**config.mk**
```make
export PLATFORM = ihp-sg13g2
export DESIGN_NAME = mdu_iterative
export DESIGN_NICKNAME = d
export VERILOG_FILES = /design/src/rtl/mdu_iterative.sv
export SDC_FILE = /design/constraint.sdc
export NUM_CORES = 1
export LEC_CHECK = 0
export BUFFER_PORTS_ARGS = -buffer_cell sg13g2_buf_4
export CORE_ASPECT_RATIO = 0.5
export CORE_MARGIN = 30
export CORE_UTILIZATION = 60
export DETAILED_ROUTE_END_ITERATION = 10
export HOLD_SLACK_MARGIN = 0.15
export PLACE_DENSITY_LB_ADDON = 0.1
export SKIP_CTS_REPAIR_TIMING = 1
export SLEW_MARGIN = 25
export SYNTH_ARGS = -nofsm -noshare
export SYNTH_HDL_FRONTEND = slang
export SYNTH_SLANG_ARGS = --single-unit
```
**constraint.sdc**
```tcl
create_clock -name clk -period 2.5 [get_ports clk]
set_clock_uncertainty 0.05 [all_clocks]
set_input_delay 0.125 -clock clk [delete_from_list [all_inputs] [get_ports clk]]
set_output_delay 0.125 -clock clk [all_outputs]
set_load 0.005 [all_outputs]
```
**src/rtl/mdu_iterative.sv**
```systemverilog
// Multiply/divide unit with HI/LO: MULT/DIV in WIDTH+1 cycles (2 for fast multiply or divide by zero), MTHI/MTLO at once.
// busy holds off new requests; starts seen while busy are dropped, and cancel aborts without touching hi/lo.
module mdu_iterative #(
  parameter int WIDTH    = 32,
  parameter bit FAST_MUL = 1'b0
) (
  input  logic             clk,
  input  logic             rst,
  input  logic             start,
  input  logic [2:0]       op,
  input  logic [WIDTH-1:0] a,
  input  logic [WIDTH-1:0] b,
  input  logic             cancel,
  output logic             busy,
  output logic             done,
  output logic [WIDTH-1:0] hi,
  output logic [WIDTH-1:0] lo
);

  localparam int CW = $clog2(WIDTH);

  localparam logic [1:0] IDLE = 2'd0;
  localparam logic [1:0] CALC = 2'd1;
  localparam logic [1:0] FIX  = 2'd2;

  logic [1:0]         state;
  logic [CW-1:0]      cnt;
  logic               isDiv;
  logic               negLo;
  logic               negHi;
  logic               fixWait;
  logic [WIDTH-1:0]   opnd;
  logic [WIDTH-1:0]   accHi;
  logic [WIDTH-1:0]   accLo;

  logic               isMulOp;
  logic               isDivOp;
  logic               sgnOp;
  logic               shortcut;
  logic [WIDTH-1:0]   aAbs;
  logic [WIDTH-1:0]   bAbs;
  logic [WIDTH:0]     mulSum;
  logic [WIDTH:0]     divShift;
  logic [WIDTH-1:0]   divSub;
  logic               divGeq;
  logic [2*WIDTH-1:0] prod;
  logic [2*WIDTH-1:0] negProd;
  logic [WIDTH-1:0]   fixHi;
  logic [WIDTH-1:0]   fixLo;

  assign busy     = (state != IDLE);
  assign isMulOp  = (op == 3'd0) || (op == 3'd1);
  assign isDivOp  = (op == 3'd2) || (op == 3'd3);
  assign sgnOp    = (op == 3'd0) || (op == 3'd2);
  assign shortcut = isMulOp && FAST_MUL;
  assign aAbs     = (sgnOp && a[WIDTH-1]) ? (~a + 1'b1) : a;
  assign bAbs     = (sgnOp && b[WIDTH-1]) ? (~b + 1'b1) : b;

  // Shift-add multiply keeps the multiplier in accLo and retires one bit per cycle.
  assign mulSum   = {1'b0, accHi} + (accLo[0] ? {1'b0, opnd} : {(WIDTH+1){1'b0}});
  // Restoring divide: partial remainder in accHi, quotient shifts into accLo.
  assign divShift = {accHi, accLo[WIDTH-1]};
  assign divGeq   = (divShift >= {1'b0, opnd});
  assign divSub   = divShift[WIDTH-1:0] - opnd;
  assign prod     = {{WIDTH{1'b0}}, opnd} * {{WIDTH{1'b0}}, accLo};
  assign negProd  = ~{accHi, accLo} + 1'b1;

  always_comb begin
    fixHi = accHi;
    fixLo = accLo;
    if (isDiv) begin
      fixLo = negLo ? (~accLo + 1'b1) : accLo;
      fixHi = negHi ? (~accHi + 1'b1) : accHi;
    end else if (negLo) begin
      {fixHi, fixLo} = negProd;
    end
  end

  always_ff @(posedge clk or negedge rst) begin
    if (!rst) begin
      state   <= IDLE;
      cnt     <= '0;
      isDiv   <= 1'b0;
      negLo   <= 1'b0;
      negHi   <= 1'b0;
      fixWait <= 1'b0;
      opnd    <= '0;
      accHi   <= '0;
      accLo   <= '0;
      hi      <= '0;
      lo      <= '0;
      done    <= 1'b0;
    end else begin
      done <= 1'b0;
      case (state)
        IDLE: begin
          if (start) begin
            if (op == 3'd4) begin
              hi <= a;
            end else if (op == 3'd5) begin
              lo <= a;
            end else if (isMulOp || isDivOp) begin
              cnt   <= '0;
              isDiv <= isDivOp;
              if (isDivOp && (b == '0)) begin
                opnd    <= bAbs;
                accHi   <= a;
                accLo   <= '1;
                negLo   <= 1'b0;
                negHi   <= 1'b0;
                fixWait <= 1'b1;
                state   <= FIX;
              end else begin
                opnd    <= isDivOp ? bAbs : aAbs;
                accLo   <= isDivOp ? aAbs : bAbs;
                accHi   <= '0;
                negLo   <= sgnOp && (a[WIDTH-1] ^ b[WIDTH-1]);
                negHi   <= sgnOp && isDivOp && a[WIDTH-1];
                fixWait <= shortcut;
                state   <= shortcut ? FIX : CALC;
              end
            end
          end
        end
        CALC: begin
          if (cancel) begin
            state <= IDLE;
          end else begin
            if (isDiv) begin
              accHi <= divGeq ? divSub : divShift[WIDTH-1:0];
              accLo <= {accLo[WIDTH-2:0], divGeq};
            end else begin
              accHi <= mulSum[WIDTH:1];
              accLo <= {mulSum[0], accLo[WIDTH-1:1]};
            end
            cnt <= cnt + 1'b1;
            if (cnt == CW'(WIDTH-1)) state <= FIX;
          end
        end
        FIX: begin
          if (cancel) begin
            state <= IDLE;
          end else if (fixWait) begin
            // Shortcut ops spend one extra FIX cycle; the fast product is registered here.
            fixWait <= 1'b0;
            if (!isDiv && FAST_MUL) {accHi, accLo} <= prod;
          end else begin
            hi    <= fixHi;
            lo    <= fixLo;
            done  <= 1'b1;
            state <= IDLE;
          end
        end
        default: state <= IDLE;
      endcase
    end
  end

endmodule

```
**ihp-sg13g2_excerpts/config.mk**
```make
# Excerpt of ihp-sg13g2/config.mk
# The design's config.mk overrides what is set with ?=.
export DONT_USE_CELLS += \
sg13g2_lgcp_1 \
sg13g2_sighold \
sg13g2_slgcp_1 \
sg13g2_dfrbp_2
export CORE_MARGIN ?= 17.5
export PLACE_DENSITY ?= 0.65
export MIN_ROUTING_LAYER    ?= Metal2
export MAX_ROUTING_LAYER    ?= Metal5
```
**ihp-sg13g2_excerpts/tech.lef**
```lef
# Excerpt of ihp-sg13g2/lef/sg13g2_tech.lef
LAYER Metal1
  TYPE ROUTING ;
  DIRECTION HORIZONTAL ;
  PITCH 0.42 ;
  WIDTH 0.16 ;
END Metal1
LAYER Metal2
  TYPE ROUTING ;
  DIRECTION VERTICAL ;
  PITCH 0.48 ;
  WIDTH 0.20 ;
END Metal2
LAYER Metal3
  TYPE ROUTING ;
  DIRECTION HORIZONTAL ;
  PITCH 0.42 ;
  WIDTH 0.20 ;
END Metal3
LAYER Metal4
  TYPE ROUTING ;
  DIRECTION VERTICAL ;
  PITCH 0.48 ;
  WIDTH 0.20 ;
END Metal4
LAYER Metal5
  TYPE ROUTING ;
  DIRECTION HORIZONTAL ;
  PITCH 0.42 ;
  WIDTH 0.20 ;
END Metal5
# Excerpt of ihp-sg13g2/lef/sg13g2_stdcell.lef
SITE CoreSite
  CLASS CORE ;
  SIZE 0.48 BY 3.78 ;
END CoreSite
```
**ihp-sg13g2_excerpts/setRC.tcl**
```tcl
# Excerpt of ihp-sg13g2/setRC.tcl
# kohm/um and pF/um, for estimates until the routed wires are extracted.
set_layer_rc -layer Metal2 -resistance 2.53519E-03 -capacitance 1.69121E-04
set_layer_rc -layer Metal3 -resistance 1.54329E-03 -capacitance 1.82832E-04
set_layer_rc -layer Metal4 -resistance 6.31424E-04 -capacitance 1.66454E-04
set_layer_rc -layer Metal5 -resistance 6.84051E-04 -capacitance 8.57431E-05
set_wire_rc -signal -resistance 2.07259E-03 -capacitance 1.73072E-04
set_wire_rc -clock -resistance 2.48603E-03 -capacitance 1.44812E-04
```
**ihp-sg13g2_excerpts/cells.lib**
```liberty
/* An excerpt, not the whole library; the values are those that the flow read. It holds, for a
   selection of cell families, the type with the most instances after synthesis (run 1). It also
   covers part of the worst setup path after layout (run 1). Delay tables are given for some arcs of
   that path, cut to the rows and columns near its slews and loads. Of an arc's conditions, only
   those that set its delay on the path are kept. Everything else is left out. */
/* ihp-sg13g2/lib/sg13g2_stdcell_typ_1p20V_25C.lib */
library (sg13g2_stdcell_typ_1p20V_25C) {
  delay_model : table_lookup;
  capacitive_load_unit (1,pf);
  leakage_power_unit : "1pW";
  time_unit : "1ns";
  voltage_unit : "1V";
  nom_temperature : 25;
  nom_voltage : 1.2;
  operating_conditions (sg13g2_stdcell_typ_1p20V_25C) {
    process : 1;
    temperature : 25;
    voltage : 1.2;
  }
  lu_table_template (TIMING_DELAY_7x7ds1) {
    variable_1 : input_net_transition;
    variable_2 : total_output_net_capacitance;
  }
  cell (sg13g2_a21oi_1) {
    area : 9.072;
    cell_leakage_power : 114.477;
    pin (Y) {
      direction : "output";
      function : "!((A1*A2)+B1)";
    }
    pin (A1) {
      direction : "input";
      capacitance : 0.00301392;
      rise_capacitance : 0.00298592;
      fall_capacitance : 0.00304192;
    }
    pin (A2) {
      direction : "input";
      capacitance : 0.00304949;
      rise_capacitance : 0.00309582;
      fall_capacitance : 0.00300316;
    }
    pin (B1) {
      direction : "input";
      capacitance : 0.00287829;
      rise_capacitance : 0.0029488;
      fall_capacitance : 0.00280779;
    }
  }
  cell (sg13g2_a221oi_1) {
    area : 14.5152;
    pin (Y) {
      direction : "output";
      function : "!((A1*A2)+(B1*B2)+C1)";
      timing () {
        related_pin : "B1";
        timing_sense : negative_unate;
        timing_type : combinational;
        when : "(A1 * !A2 * B2 * !C1)";
        cell_rise (TIMING_DELAY_7x7ds1) {
          index_1 ("0.0186, 0.0966");
          index_2 ("0.001, 0.0234");
          values ( \
            "0.0954356, 0.296232", \
            "0.122105, 0.32595" \
          );
        }
      }
    }
    pin (A1) {
      direction : "input";
      capacitance : 0.00296655;
      rise_capacitance : 0.00294125;
      fall_capacitance : 0.00299185;
    }
    pin (A2) {
      direction : "input";
      capacitance : 0.00300247;
      rise_capacitance : 0.00305076;
      fall_capacitance : 0.00295419;
    }
    pin (B1) {
      direction : "input";
      capacitance : 0.00292453;
      rise_capacitance : 0.00291621;
      fall_capacitance : 0.00293285;
    }
    pin (B2) {
      direction : "input";
      capacitance : 0.00302059;
      rise_capacitance : 0.00308525;
      fall_capacitance : 0.00295594;
    }
    pin (C1) {
      direction : "input";
      capacitance : 0.0028559;
      rise_capacitance : 0.00293337;
      fall_capacitance : 0.00277843;
    }
  }
  cell (sg13g2_buf_1) {
    area : 7.2576;
    cell_leakage_power : 110.317;
    pin (X) {
      direction : "output";
      function : "A";
    }
    pin (A) {
      direction : "input";
      capacitance : 0.00226339;
      rise_capacitance : 0.00229273;
      fall_capacitance : 0.00223405;
    }
  }
  cell (sg13g2_dlygate4sd3_1) {
    area : 16.3296;
    pin (X) {
      direction : "output";
      function : "A";
      timing () {
        related_pin : "A";
        timing_sense : positive_unate;
        timing_type : combinational;
        cell_fall (TIMING_DELAY_7x7ds1) {
          index_1 ("0.0186, 0.0966");
          index_2 ("0.001, 0.0234");
          values ( \
            "0.35893, 0.437052", \
            "0.402075, 0.480173" \
          );
        }
      }
    }
    pin (A) {
      direction : "input";
      capacitance : 0.00150175;
      rise_capacitance : 0.00148316;
      fall_capacitance : 0.00152035;
    }
  }
  cell (sg13g2_inv_1) {
    area : 5.4432;
    pin (Y) {
      direction : "output";
      function : "!(A)";
      timing () {
        related_pin : "A";
        timing_sense : negative_unate;
        timing_type : combinational;
        cell_rise (TIMING_DELAY_7x7ds1) {
          index_1 ("0.0186, 0.0966, 0.174");
          index_2 ("0.0234, 0.039");
          values ( \
            "0.0848969, 0.128137", \
            "0.127379, 0.172342", \
            "0.16103, 0.211237" \
          );
        }
      }
    }
    pin (A) {
      direction : "input";
      capacitance : 0.00286745;
      rise_capacitance : 0.0029192;
      fall_capacitance : 0.00281571;
    }
  }
  cell (sg13g2_nand2_1) {
    area : 7.2576;
    cell_leakage_power : 81.2456;
    pin (Y) {
      direction : "output";
      function : "!(A*B)";
    }
    pin (A) {
      direction : "input";
      capacitance : 0.00288593;
      rise_capacitance : 0.00292764;
      fall_capacitance : 0.00284422;
    }
    pin (B) {
      direction : "input";
      capacitance : 0.00297812;
      rise_capacitance : 0.00309603;
      fall_capacitance : 0.0028602;
    }
  }
  cell (sg13g2_nand2b_1) {
    area : 9.072;
    pin (Y) {
      direction : "output";
      function : "!(!A_N*B)";
      timing () {
        related_pin : "A_N";
        timing_sense : positive_unate;
        timing_type : combinational;
        cell_rise (TIMING_DELAY_7x7ds1) {
          index_1 ("0.3294, 0.6408, 1.263");
          index_2 ("0.001, 0.0234");
          values ( \
            "0.136113, 0.205001", \
            "0.176159, 0.251246", \
            "0.230913, 0.318409" \
          );
        }
      }
    }
    pin (A_N) {
      direction : "input";
      capacitance : 0.00224218;
      rise_capacitance : 0.0022721;
      fall_capacitance : 0.00221226;
    }
    pin (B) {
      direction : "input";
      capacitance : 0.00302537;
      rise_capacitance : 0.00314371;
      fall_capacitance : 0.00290704;
    }
  }
  cell (sg13g2_nor2_2) {
    area : 10.8864;
    pin (Y) {
      direction : "output";
      function : "!(A+B)";
      timing () {
        related_pin : "B";
        timing_sense : negative_unate;
        timing_type : combinational;
        cell_rise (TIMING_DELAY_7x7ds1) {
          index_1 ("0.0966, 0.174");
          index_2 ("0.001, 0.0234");
          values ( \
            "0.0515849, 0.133242", \
            "0.062146, 0.161613" \
          );
        }
      }
    }
    pin (A) {
      direction : "input";
      capacitance : 0.00580332;
      rise_capacitance : 0.0057576;
      fall_capacitance : 0.00584904;
    }
    pin (B) {
      direction : "input";
      capacitance : 0.00560432;
      rise_capacitance : 0.00575112;
      fall_capacitance : 0.00545751;
    }
  }
  cell (sg13g2_o21ai_1) {
    area : 9.072;
    cell_leakage_power : 126.64;
    pin (Y) {
      direction : "output";
      function : "!((A1+A2)*B1)";
      timing () {
        related_pin : "A2";
        timing_sense : negative_unate;
        timing_type : combinational;
        cell_rise (TIMING_DELAY_7x7ds1) {
          index_1 ("0.0186, 0.0966, 0.174");
          index_2 ("0.001, 0.0234");
          values ( \
            "0.0584838, 0.216364", \
            "0.0878974, 0.251992", \
            "0.108542, 0.286795" \
          );
        }
      }
    }
    pin (A1) {
      direction : "input";
      capacitance : 0.00337155;
      rise_capacitance : 0.00346418;
      fall_capacitance : 0.00327892;
    }
    pin (A2) {
      direction : "input";
      capacitance : 0.0033406;
      rise_capacitance : 0.00352754;
      fall_capacitance : 0.00315366;
    }
    pin (B1) {
      direction : "input";
      capacitance : 0.00320963;
      rise_capacitance : 0.00329962;
      fall_capacitance : 0.00311964;
    }
  }
  cell (sg13g2_or4_1) {
    area : 14.5152;
    pin (X) {
      direction : "output";
      function : "(A+B+C+D)";
      timing () {
        related_pin : "C";
        timing_sense : positive_unate;
        timing_type : combinational;
        cell_fall (TIMING_DELAY_7x7ds1) {
          index_1 ("0.174, 0.3294");
          index_2 ("0.001, 0.0234, 0.039");
          values ( \
            "0.213231, 0.301363, 0.343039", \
            "0.247228, 0.338341, 0.380683" \
          );
        }
      }
    }
    pin (A) {
      direction : "input";
      capacitance : 0.00258785;
      rise_capacitance : 0.00260102;
      fall_capacitance : 0.00257468;
    }
    pin (B) {
      direction : "input";
      capacitance : 0.00249715;
      rise_capacitance : 0.00253225;
      fall_capacitance : 0.00246206;
    }
    pin (C) {
      direction : "input";
      capacitance : 0.00246439;
      rise_capacitance : 0.00251537;
      fall_capacitance : 0.00241342;
    }
    pin (D) {
      direction : "input";
      capacitance : 0.00238229;
      rise_capacitance : 0.00248657;
      fall_capacitance : 0.00227801;
    }
  }
}
```
After elaboration in Yosys (flattened, before gate mapping)
Cells that the tools add are included.
- bits in registers: 172
- logic and storage cells: 138
- muxes and demuxes: 68
- bitwise logic cells: 8
- magnitude comparators: 1
- $add $sub $neg: 8
- reduce and logical (&&, ||, !) cells: 22
- equal/unequal tests: 19
- operators by type and width (kind ; count):
    $mux 32 ; 36
    $pmux 32 s2 ; 4
    $add 32x1->32 const B ; 4
    $not 32->32 ; 4
    $add 64x1->64 const B ; 1
    $not 64->64 ; 1
    $add 32x32->33 ; 1
    $ge 33x32->1 ; 1
    $logic_not 32->1 ; 1
    $sub 32x32->32 ; 1
    $mux 5 ; 5
    $reduce_and 6->1 ; 4
    $mux 2 ; 9
    $ne 2x2->1 const B ; 9
    $mux 1 ; 11
    $pmux 5 s2 ; 1
    $reduce_and 5->1 ; 2
    $eq 3x2->1 const B ; 2
    $eq 3x3->1 const B ; 2
    $logic_and 1x1->1 ; 6
    $ne 3x3->1 const B ; 2
    $pmux 2 s3 ; 1
    $reduce_bool 2->1 ; 3
    $add 5x1->5 const B ; 1
    other kinds (10) ; 14

Longest topological paths before layout
Gate-level depths: netlist (run 1).
- word-level depth: 11
- mapped depth: 19
- mapped depth without buffers: 12

Worst setup path before layout (run 1)
Ideal clock, no wire load.
- path kind: reg-to-reg
- from: register accLo[3]
- to: register lo[27]
- data required time: 2.322 ns
- arrival: 2.092 ns
- cell stages (with the launch flop): 20
- path buffers: 7
- slack: 0.230 ns
- period minus slack after synthesis: 2.270 ns
- cells stage by stage: dfrbpq_1 -> buf_4 -> or4_1 -> buf_1 -> or4_1 -> buf_1 -> or4_1 -> buf_1 -> nor3_1 -> nand2b_1 -> buf_2 -> or3_1 -> buf_2 -> or3_1 -> buf_2 -> o21ai_1 -> xnor2_1 -> nand2_1 -> and2_1 -> o21ai_1
- word-level cells in the longest chain between the ends: 7
- elaborated cells between the ends (all ways): 10
- RTL lines (what ; RTL line ; RTL):
    start: declaration ; 34 ; logic [WIDTH-1:0] accLo;
    start signal: assignment ; 115 ; accLo <= isDivOp ? aAbs : bAbs;
    start signal: assignment ; 131 ; accLo <= {accLo[WIDTH-2:0], divGeq};
    start signal: assignment ; 134 ; accLo <= {mulSum[0], accLo[WIDTH-1:1]};
    $not 64->64 / $not 32->32 (equally long branches) ; 66, 72 ;
    $add 64x1->64 / $add 32x1->32 (equally long branches) ; 66, 72 ;
    $mux 32, on equally long branches ; 74, 72 ;
    $mux 32 * ; 71 ; if (isDiv) begin
    $mux 32 * ; 143 ; end else if (fixWait) begin
    $mux 32 * ; 141 ; if (cancel) begin
    $pmux 32 s2 * ; 95 ; case (state)
    end signal: assignment ; 149 ; lo <= fixLo;
    end: declaration ; 17 ; output logic [WIDTH-1:0] lo
Every way passes the cells marked *; elsewhere a longest branch is shown, timed or not. The select of a mux whose other input is x is not followed.
A chain may end at the register's enable or synchronous reset.

Worst setup path in the final report (run 1)
- from: input a[9]
- to: register accLo[31]
- word-level cells in the longest chain between the ends: 10
- RTL lines (what ; RTL line ; RTL):
    start: declaration ; 11 ; input logic [WIDTH-1:0] a,
    $not 32->32 ; 56 ; assign aAbs = (sgnOp && a[WIDTH-1]) ? (~a + 1'b1) : a;
    $add 32x1->32 ; 56 ;
    $mux 32 ; 56 ;
    $mux 32 ; 115 ;
    $mux 32 ; 105 ; if (isDivOp && (b == '0)) begin
    $mux 32 ; 102 ; end else if (isMulOp || isDivOp) begin
    $mux 32 ; 100 ; end else if (op == 3'd5) begin
    $mux 32 ; 98 ; if (op == 3'd4) begin
    $mux 32 ; 97 ; if (start) begin
    $pmux 32 s2 ; 95 ;
Every way passes these cells. The select of a mux whose other input is x is not followed.

Use of the excerpt's cells after synthesis (run 1)
- instances and area (cell ; count ; total area (µm²)):
    o21ai_1 ; 274 ; 2485.7
    buf_1 ; 230 ; 1669.2
    nand2_1 ; 229 ; 1662.0
    a21oi_1 ; 212 ; 1923.3
    inv_1 ; 96 ; 522.5
    a221oi_1 ; 69 ; 1001.5
    nand2b_1 ; 50 ; 453.6
    or4_1 ; 16 ; 232.2
    nor2_2 ; 10 ; 108.9
    types not in the excerpt (27) ; 1138 ; 19476.7
    all cells ; 2324 ; 29535.7

Cell delays on the worst setup path of the routed design (run 1)
With extracted wires. A load is pins plus wire; the timer also models wire resistance, so a delay can differ from the table's value at that load.
- path kind: input-to-reg
- arrival at the input port: 0.1250 ns
- arcs (cell ; timing arc ; edge in and out ; wire delay to the input (ns) ; input slew (ns) ; load (pF) ; arc delay (ns)):
    dlygate4sd3_1 ; A->X ; fall->fall ; 0.0000 ; 0.0001 ; 0.0044 ; 0.3605
    buf_4 ; A->X ; fall->fall ; 0.0000 ; 0.0407 ; 0.0166 ; 0.0838
    inv_1 ; A->Y ; fall->rise ; 0.0005 ; 0.0276 ; 0.0342 ; 0.1194
    nand4_1 ; C->Y ; rise->fall ; 0.0004 ; 0.1427 ; 0.0131 ; 0.2162
    or4_1 ; C->X ; fall->fall ; 0.0002 ; 0.1775 ; 0.0268 ; 0.3110
    or4_1 ; D->X ; fall->fall ; 0.0008 ; 0.1146 ; 0.0221 ; 0.2539
    nand3b_1 ; A_N->Y ; fall->fall ; 0.0006 ; 0.1084 ; 0.0150 ; 0.1969
    nor2_2 ; B->Y ; fall->rise ; 0.0002 ; 0.1648 ; 0.0162 ; 0.1269
    nand2_1 ; B->Y ; rise->fall ; 0.0001 ; 0.1055 ; 0.0039 ; 0.0750
    o21ai_1 ; A2->Y ; fall->rise ; 0.0000 ; 0.0506 ; 0.0042 ; 0.0933
    nand2_1 ; B->Y ; rise->fall ; 0.0000 ; 0.0802 ; 0.0083 ; 0.0879
    a221oi_1 ; B1->Y ; fall->rise ; 0.0001 ; 0.0624 ; 0.0228 ; 0.3072
    nand2b_1 ; A_N->Y ; rise->rise ; 0.0007 ; 0.3396 ; 0.0199 ; 0.1955
- arrival: 2.5569 ns
- data required time: 2.6025 ns
- slack: 0.0456 ns

==> out/results.tsv, run 1 <==
metric	value	unit
max-cap check violation count	0	
CTS Buf Count	49	
largest net degree at the start of global routing	17	
Crit Path Max Fanout	4	
Detailed Routing Iterations Pass 1	4	
Seq cells post-synth	172	
Synth warnings	1	
Core Area	0.0486	mm2
CTS Buffer Depth	3	
DIE HEIGHT	217	um
gp weighted congestion	0.581	
largest cells by area after synthesis	dfrbpq_1 29%, xnor2_1 9.1%, o21ai_1 8.4%, a21oi_1 6.5%, buf_1 5.7%	
Mapped Nets	2395	
starting DRC count in detailed routing	1604	
CP max stage delay	360	ps
Pleak	1090	nW
top-count cell post-synth	o21ai_1	
vias per inst	6.90	
clock insertion delay at the later pin of the skew report	300	ps
CP startpoint kind	input pin	
Clock power frac	18.7	%
vias in the first global route	16900	
final worst path period need	2450	ps
Routed Antenna Nets	0	
Post-Syn Area per Cell	12.7	um2
Sw Pwr	8.48	mW
failing checks	fanout limit	
share of cells above drive strength 1	10.4	%
drt drc	0	
Die ar.	0.0811	mm2
Final period util	98.2	%
Crit path required time	2600	ps
CP max-delay cell	dlygate4sd3_1	
Worst-path clk slew	20	ps
combinational share of power	52.1	%
Post-Synthesis Cells	2324	
max_slew headroom	81.3	%
Buf/Inv on CP	3	
top cells by count, synth	274 x o21ai_1, 230 x buf_1, 229 x nand2_1	
Worst EP arrival	2560	ps
share of the synthesized area in the top cell type	28.5	%
Mapped Area	0.0295	mm2
Detailed Route WL	87.4	mm
register area share after synthesis	28.5	%
site row count	41	
CP delay by family, top	simple AND/OR/NAND/NOR gates	
crit path capture type	flip-flop	
Clock Sink Count	172	
die width	374	um
Starting Density	60.8	%
Hold Slack	181	ps
switching share of power	39.6	%
Area Growth Syn to Fin	19.7	%
Ports	137	
CP cell instances	dlygate4sd3_1 > buf_4 > inv_1 > nand4_1 > or4_1 > or4_1 > nand3b_1 > nor2_2 > nand2_1 > o21ai_1 > nand2_1 > a221oi_1 > nand2b_1	
Root Driver	buf_16	
worst min-delay path class	in2reg	
Flop pwr share	29.2	%
crit path kind	in2reg	
max-fanout violation count	1	
Final Hold Viols	0	
tap cell count	0	
dominant synthesized flop cell	dfrbpq_1	
H-tree depth	5	
worst-margin pin slew	470	ps
worst reg2reg setup slack	90	ps
fin. max-slew vios	0	
Achievable Freq	0.407	GHz
Setup violations, final	0	
routed len/inst	32.7	um
via count	18400	
pwr dens	606	mW/mm2
post-synth top area cell	dfrbpq_1	
first-pass GRT wire length	125	mm
maximum vdd drop	17400	uV
total power	21.4	mW
outcome	finished, violations left	
synth unique cells	36	
TritonCTS clock tree	done	
nets	2734	
Remaining Overflow, GRT	0	
internal power	12.9	mW
DP HPWL	69.5	mm
initial antenna violation count	0	
gr usage total	13.2	%
# diodes	0	
RSZ-0062 raised after global routing	true	
port buffer count	136	
through the flow:
stage          worst slack, ps  utilization (%)  cell area, um2  TNS, ps  cells
3_5_place_dp              -140             64.9           31500     -370   2510
6_report                  45.6             72.8           35400        0   2673
3_3_place_gp              -108             64.9           31500     -144   2510
4_1_cts                   -204             69.6           33800     -432   2571
2_1_floorplan              230                -           29500        0   2324
5_1_grt                  -87.6             72.8           35400     -678   2673
state kept, by name, indices dropped and copies added, names as in the netlist:
| register | flops |
|---|---|
| isDiv | 1 |
| negHi | 1 |
| state | 2 |
| hi | 32 |
| accLo | 32 |
| opnd | 32 |
| fixWait | 1 |
| cnt | 5 |
| done | 1 |
| negLo | 1 |
| accHi | 32 |
| lo | 32 |
logic make-up after synthesis:
kind of cell,synth area share (%)
compound gates,22.6
xor+xnor,11.5
flops,28.5
mux,2.33
buf+inv,11.3
simple gates,23.7
cell type report:
| cell class | count | area (um2) |
|---|---|---|
| clock inverter | 12 | 65.3 |
| inverter | 96 | 523 |
| sequential | 172 | 8430 |
| timing repair buffer | 605 | 6260 |
| clock buffer | 49 | 2220 |
| fill | 2307 | 13200 |
| multi-input combinational | 1739 | 17900 |
path summary, 6_finish.rpt:
path / depth (start not counted) / to / startpoint
max reg2reg: 15 / accHi[31]$_DFFE_PN0P_ / opnd[14]$_DFFE_PN0P_
max in group asynchronous: 5 / accLo[31]$_DFFE_PN0P_ / rst
min reg2reg: 2 / hi[25]$_DFFE_PN0P_ / hi[25]$_DFFE_PN0P_
min in group asynchronous: 2 / lo[29]$_DFFE_PN0P_ / rst
max: 13 / accLo[31]$_DFFE_PN0P_ / a[9]
min: 4 / accLo[30]$_DFFE_PN0P_ / op[1]
tightest hold or removal path, delay by kind of cell:
kind | cells | cell delay [ps]
and+or+nand+nor | 2 | 180
AOI/OAI and AO/OA | 1 | 120
buffers and inverters | 1 | 70
power by group through the flow:
stage	Combinational (mW)	Sequential (mW)	Clock [mW]
3_3_place_gp	10.4	6.24	0
6_report	11.2	6.26	4.00
4_1_cts	10.6	6.23	3.97
2_1_floorplan	7.79	5.68	0
3_5_place_dp	10.5	6.25	0
5_1_grt	12.0	6.35	4.11
layer usage:
layer   GRT usage, %  up-vias  wire [um]
Metal5         0.198        -        723
Metal4         0.268       54       7190
Metal1             -     8703          -
Metal3          22.6     1143      39800
Metal2          30.5     8547      39700
placed cells by master, fill, tap and decap left out, types with 16 or more instances in the layout:
master / instances
o21ai_1: 274
xor2_1: 50
nor3_1: 52
a221oi_1: 69
nand3_1: 60
and2_1: 53
nand2b_1: 49
a21o_1: 34
or2_1: 25
buf_2: 39
a22oi_1: 72
buf_1: 344
nand2_1: 227
or4_1: 16
inv_1: 108
a21oi_1: 208
nor2b_1: 45
dlygate4sd3_1: 76
and3_1: 16
dfrbpq_1: 170
buf_4: 141
nor2_1: 163
nor4_1: 16
xnor2_1: 185
buf_16: 49
nand4_1: 20
mux2_1: 38
Note: power is estimated with default switching activity, not from simulation.
==> inputs of run 2 (changes only) <==
--- a/config.mk
+++ b/config.mk
@@ -5,10 +5,11 @@
 export SDC_FILE = /design/constraint.sdc
 export NUM_CORES = 1
 export LEC_CHECK = 0
+export ABC_CLOCK_PERIOD_IN_PS = 2500
 export BUFFER_PORTS_ARGS = -buffer_cell sg13g2_buf_4
 export CORE_ASPECT_RATIO = 0.5
 export CORE_MARGIN = 30
-export CORE_UTILIZATION = 60
+export CORE_UTILIZATION = 50
 export DETAILED_ROUTE_END_ITERATION = 10
 export HOLD_SLACK_MARGIN = 0.15
 export PLACE_DENSITY_LB_ADDON = 0.1
==> out/results.tsv, run 2 (same netlist as run 1, synthesis figures left out) <==
metric	value	unit	change
maximum vdd drop	27300	uV	was 17400 uV
outcome	finished, violations left		unchanged
RR Startpoint	opnd[15]$_DFFE_PN0P_		was opnd[14]$_DFFE_PN0P_
# diodes	0		unchanged
share of cells above drive strength 1	11.6	%	was 10.4%
Clock power frac	18.4	%	was 18.7%
worst-margin pin slew	544	ps	was 470 ps
DIE HEIGHT	232	um	was 217 um
pwr dens	607	mW/mm2	was 606 mW/mm2
vias per inst	6.55		was 6.90
Root Driver	buf_16		unchanged
failing checks	fanout limit, setup timing		was fanout limit
RSZ-0062 raised after global routing	true		unchanged
Pleak	1640	nW	was 1090 nW
Starting Density	50.6	%	was 60.8%
Flop pwr share	28.7	%	was 29.2%
site row count	45		was 41
Post-Layout Cell Count	2716		was 2673
register area	0.00844	mm2	was 0.00843 mm2
routed wire length on Metal4	4.04	mm	was 7.19 mm
Area Growth Syn to Fin	21.7	%	was 19.7%
Setup violations, final	2		was 0
Crit Path Max Fanout	6		was 4
CTS Buf Count	49		unchanged
DP HPWL	70.8	mm	was 69.5 mm
worst min-delay path class	in2reg		unchanged
Routed Antenna Nets	0		unchanged
max-fanout violation count	1		unchanged
TritonCTS clock tree	done		unchanged
drt drc	0		unchanged
die width	404	um	was 374 um
CP startpoint kind	input pin		unchanged
Detailed Route WL	86.8	mm	was 87.4 mm
commonest non-fill, non-tap cells in the layout	354 x buf_1, 274 x o21ai_1, 228 x nand2_1		was 344 x buf_1, 274 x o21ai_1, 227 x nand2_1
Detailed Routing Iterations Pass 1	5		was 4
Fillers	3157		was 2307
Worst EP arrival	2610	ps	was 2560 ps
Clock Sink Count	172		unchanged
H-tree depth	5		unchanged
via count	17800		was 18400
switching share of power	39.0	%	was 39.6%
CTS Buffer Depth	3		unchanged
min setup slack post-route	-13.1	ps	was 45.6 ps
routed len/inst	32.0	um	was 32.7 um
Achievable Freq	0.398	GHz	was 0.407 GHz
Final Hold Viols	0		unchanged
Metal2 Wirelength	40.6	mm	was 39.7 mm
crit path capture	accLo[31]$_DFFE_PN0P_		unchanged
max-cap check violation count	0		unchanged
clock insertion delay at the later pin of the skew report	300	ps	about the same
port buffer count	136		unchanged
Ports	137		unchanged
reg-to-reg endpoint	accHi[27]$_DFFE_PN0P_		was accHi[31]$_DFFE_PN0P_
dpl ws	-214	ps	was -140 ps
# placed instances	2560		was 2510
reg2reg path depth	14		was 15
Remaining Overflow, GRT	0		unchanged
starting DRC count in detailed routing	1209		was 1604
combinational share of power	52.9	%	was 52.1%
nets	2777		was 2734
Crit path required time	2590	ps	was 2600 ps
fin. max-slew vios	0		unchanged
total power	21.8	mW	was 21.4 mW
most common cell after layout, fill and taps aside	buf_1		unchanged
Sw Pwr	8.51	mW	was 8.48 mW
internal power	13.3	mW	was 12.9 mW
max_slew headroom	78.3	%	was 81.3%
crit path kind	in2reg		unchanged
initial antenna violation count	0		unchanged
vias in the first global route	17200		was 16900
worst reg2reg setup slack	50	ps	was 90 ps
crit path capture type	flip-flop		unchanged
Worst Setup SP	a[11]		was a[9]
Core Area	0.0584	mm2	was 0.0486 mm2
largest net degree at the start of global routing	17		unchanged
DR WL Metal3	41.7	mm	was 39.8 mm
tap cell count	0		unchanged
Worst-path clk slew	20	ps	about the same
gp weighted congestion	0.527		was 0.581
Die ar.	0.0936	mm2	was 0.0811 mm2
multi-input logic area	0.0179	mm2	about the same
first-pass GRT wire length	125	mm	about the same
gr usage total	11.5	%	was 13.2%
Final period util	101	%	was 98.2%
final worst path period need	2510	ps	was 2450 ps
-- run 2: cell types whose count changed in the layout (fill, tap and decap cells not counted), sizes merged --
cell	change
dlygate4sd3	+6
buf	+37
-- run 2: metal layers --
| layer | vias up | global-route usage [%] | part of all wire [%] |
|---|---|---|---|
| Metal5 | - | 0.147 | 0.58 |
| Metal2 | 8276 | 25.6 | 47 |
| Metal1 | 8788 | - | - |
| Metal3 | 687 | 20.6 | 48 |
| Metal4 | 39 | 0.0491 | 4.7 |
-- run 2: stage by stage --
step	utilization, %	TNS, ps	hold slack (ps)	cell area (um2)
finish	61.6	-20.1	178	35900
CTS	58.7	0	-30.3	34300
global route	61.6	-516	159	35900
detailed placement	54.8	-702	229	32000
floorplan	-	0	172	29500
global placement	54.8	-229	227	32000
-- run 2: worst min path at each step --
stage	slack [ps]	endpoint	start	depth (start not counted)
after floorplan	170	accHi[0]$_DFFE_PN0P_	rst	0
after global placement	230	lo[17]$_DFFE_PN0P_	lo[17]$_DFFE_PN0P_	2
after detailed placement	230	hi[26]$_DFFE_PN0P_	hi[26]$_DFFE_PN0P_	2
after CTS	-30	accHi[7]$_DFFE_PN0P_	a[7]	3
after global routing	160	hi[0]$_DFFE_PN0P_	a[0]	5
final	180	opnd[19]$_DFFE_PN0P_	b[19]	5
-- run 2: power by group through the flow --
stage	clock network (mW)	registers (mW)	logic, mW
after floorplan	0	5.68	7.79
after global routing	4.12	6.37	12.6
after CTS	3.99	6.24	10.9
after global placement	0	6.25	10.7
after detailed placement	0	6.26	10.8
final	4.00	6.25	11.5
-- run 2: layout make-up --
cell class / count / share of cell area, %
repair buffers: 648 / 18.9
inverters: 96 / 1.46
clock buffers: 49 / 6.18
flip-flops and latches: 172 / 23.5
clock inverters: 12 / 0.182
multi-input cells: 1739 / 49.8
-- run 2: critical path, cell delays in order --
cell and delay, ps:
buf_4 70, dlygate4sd3_1 450, inv_1 100, nand4_1 260, or4_1 310, or4_1 290
nand3b_1 180, nor2_2 100, nand2_1 80, o21ai_1 90, nand2_1 90, a221oi_1 240
nand2b_1 210
==> inputs of run 3 (changes only) <==
--- a/config.mk
+++ b/config.mk
@@ -5,8 +5,9 @@
 export SDC_FILE = /design/constraint.sdc
 export NUM_CORES = 1
 export LEC_CHECK = 0
+export ABC_AREA = 1
 export ABC_CLOCK_PERIOD_IN_PS = 2500
-export BUFFER_PORTS_ARGS = -buffer_cell sg13g2_buf_4
+export BUFFER_PORTS_ARGS = -buffer_cell sg13g2_buf_2
 export CORE_ASPECT_RATIO = 0.5
 export CORE_MARGIN = 30
 export CORE_UTILIZATION = 50
@@ -18,3 +19,4 @@
 export SYNTH_ARGS = -nofsm -noshare
 export SYNTH_HDL_FRONTEND = slang
 export SYNTH_SLANG_ARGS = --single-unit
+export TNS_END_PERCENT = 50
==> out/results.tsv, run 3 <==
metric	value	unit	change
outcome	finished, violations left		unchanged
failing checks	fanout limit, setup timing		unchanged
Compound-Gate Fraction of Synth Area	24.5	%	was 22.6%
most used cell, CP	nor2_2		
Die ar.	0.0865	mm2	was 0.0936 mm2
RR Startpoint	accLo[0]$_DFFE_PN0P_		was opnd[15]$_DFFE_PN0P_
drt drc	0		unchanged
max-fanout violation count	1		unchanged
Fillers	2860		was 3157
Clock Sink Count	172		unchanged
Post-Layout Cell Count	3042		was 2716
Synth warnings	1		unchanged
RSZ-0062 raised after global routing	true		unchanged
Crit path required time	2620	ps	was 2590 ps
top cells by count, synth	324 x nand2_1, 296 x inv_1, 259 x a21oi_1		was 274 x o21ai_1, 230 x buf_1, 229 x nand2_1
gp weighted congestion	0.543		was 0.527
max-cap check violation count	0		unchanged
tap cell count	0		unchanged
vias per inst	6.07		was 6.55
Setup violations, final	122		was 2
site row count	43		was 45
Achievable Freq	0.263	GHz	was 0.398 GHz
most common cell after layout, fill and taps aside	buf_1		unchanged
Pleak	1300	nW	was 1640 nW
top-count cell post-synth	nand2_1		was o21ai_1
simple-gate share of the synthesized area	26.3	%	was 23.7%
# placed instances	2886		was 2560
Post-DP Area	0.0316	mm2	was 0.0320 mm2
largest cells by area after synthesis	dfrbpq_1 32%, nand2_1 8.8%, a21oi_1 8.8%, o21ai_1 7.9%, inv_1 6.0%		was dfrbpq_1 29%, xnor2_1 9.1%, o21ai_1 8.4%, a21oi_1 6.5%, buf_1 5.7%
post-route cell area	0.0359	mm2	about the same
Seq cells post-synth	172		unchanged
TritonCTS clock tree	done		unchanged
synth unique cells	33		was 36
clock insertion delay at the later pin of the skew report	300	ps	about the same
max_slew headroom	74.7	%	was 78.3%
largest family of logic cells by synthesized area	simple AND/OR/NAND/NOR gates		unchanged
Final Hold Viols	0		unchanged
Root Driver	buf_16		unchanged
share of cells above drive strength 1	15.2	%	was 11.6%
port buffer count	136		unchanged
vias in the first global route	17200		about the same
Mapped Area	0.0267	mm2	was 0.0295 mm2
DIE HEIGHT	224	um	was 232 um
CP startpoint kind	flip-flop		was input pin
starting DRC count in detailed routing	1412		was 1209
Remaining Overflow, GRT	0		unchanged
Hold Crit Start	b[14]		was b[19]
first-pass GRT wire length	125	mm	about the same
CTS Buf Count	49		unchanged
Routed Antenna Nets	0		unchanged
Mapped Nets	2375		was 2395
multiplexer share of the synthesized area	0.0679	%	was 2.33%
Area Growth Syn to Fin	34.1	%	was 21.7%
Starting Density	50.4	%	was 50.6%
dominant synthesized flop cell	dfrbpq_1		unchanged
Worst EP arrival	3920	ps	was 2610 ps
Detailed Route WL	88.3	mm	was 86.8 mm
worst min-delay path class	in2reg		unchanged
Detailed Routing Iterations Pass 1	5		unchanged
via count	18500		was 17800
min setup slack post-route	-1300	ps	was -13.1 ps
DP HPWL	71.2	mm	was 70.8 mm
maximum vdd drop	21000	uV	was 27300 uV
crit path kind	reg2reg		was in2reg
crit path capture type	flip-flop		unchanged
Buf/Inv on CP	12		was 3
routed len/inst	29.0	um	was 32.0 um
H-tree depth	5		unchanged
worst-margin pin slew	635	ps	was 544 ps
Crit Path Max Fanout	4		was 6
Worst-path clk slew	20	ps	about the same
Worst Setup SP	accLo[0]$_DFFE_PN0P_		was a[11]
CP max stage delay	190	ps	was 450 ps
commonest non-fill, non-tap cells in the layout	638 x buf_1, 292 x inv_1, 260 x nand2_1		was 354 x buf_1, 274 x o21ai_1, 228 x nand2_1
Final period util	152	%	was 101%
TNS Setup	-104430	ps	was -20.1 ps
pwr dens	594	mW/mm2	was 607 mW/mm2
share of the synthesized area in the top cell type	31.5	%	was 28.5%
register area share after synthesis	31.5	%	was 28.5%
gr usage total	12.5	%	was 11.5%
multi-input logic area	0.0155	mm2	was 0.0179 mm2
Post-Syn Area per Cell	11.6	um2	was 12.7 um2
nets	3103		was 2777
XOR/XNOR share of the synthesized area	5.05	%	was 11.5%
largest net degree at the start of global routing	17		unchanged
Ports	137		unchanged
CTS Buffer Depth	3		unchanged
die width	387	um	was 404 um
Core Area	0.0531	mm2	was 0.0584 mm2
Post-Synthesis Cells	2304		was 2324
fin util	67.6	%	was 61.6%
# diodes	0		unchanged
CP max-delay cell	dfrbpq_2		was dlygate4sd3_1
initial antenna violation count	0		unchanged
fin. max-slew vios	0		unchanged
post-synth top area cell	dfrbpq_1		unchanged
register area	0.00843	mm2	was 0.00844 mm2
CP delay by family, top	simple AND/OR/NAND/NOR gates		unchanged
final worst path period need	3800	ps	was 2510 ps
-- run 3: stage by stage --
stage          power [mW]  setup slack (ps)  hold slack [ps]
2_1_floorplan        11.8              -973              133
3_3_place_gp         15.8             -1350              195
3_5_place_dp         15.9             -1410              196
4_1_cts              19.9             -1410             -104
5_1_grt              22.4             -1560              150
6_report             21.3             -1300              117
-- run 3: layout make-up --
type	count	share of cell area, %
inverter	311	5.04
clock inverter	12	0.182
sequential	172	23.5
timing repair buffer	887	21.8
multi-input combinational	1611	43.2
clock buffer	49	6.20
-- run 3: kinds of logic after synthesis --
logic type,Yosys count
AOI/OAI and AO/OA,676
muxes,1
DFF,172
and+or+nand+nor,841
xor gates and xnor gates,93
buffers and inverters,521
-- run 3: path summary, 6_finish.rpt --
| path | endpoint | slack (ps) | cells after the start |
|---|---|---|---|
| min in group asynchronous | lo[13]$_DFFE_PN0P_ | 410 | 2 |
| hold reg to reg | done$_DFF_PN0_ | 210 | 1 |
| setup / recovery | hi[20]$_DFFE_PN0P_ | -1300 | 46 |
| max in group asynchronous | hi[20]$_DFFE_PN0P_ | 1200 | 5 |
| setup reg to reg | hi[20]$_DFFE_PN0P_ | -1300 | 46 |
| hold / removal | opnd[14]$_DFFE_PN0P_ | 120 | 5 |
-- run 3: worst min-delay path, stage by stage --
cell	delay, ps
buf_2	70
xnor2_1	70
inv_1	50
a22oi_1	70
o21ai_1	40
-- run 3: layer usage --
| layer | GRT usage, % | wire length [um] | up-vias |
|---|---|---|---|
| Metal1 | - | - | 9227 |
| Metal2 | 26.2 | 39100 | 8369 |
| Metal3 | 23.3 | 43600 | 820 |
| Metal4 | 0.193 | 4780 | 52 |
| Metal5 | 0.361 | 817 | - |
-- run 3: power by group --
| group | switching [mW] | total, mW | internal (mW) |
|---|---|---|---|
| logic | 6.64 | 11.2 | 4.55 |
| clock network | 1.16 | 4.02 | 2.85 |
| registers | 0.671 | 6.09 | 5.42 |
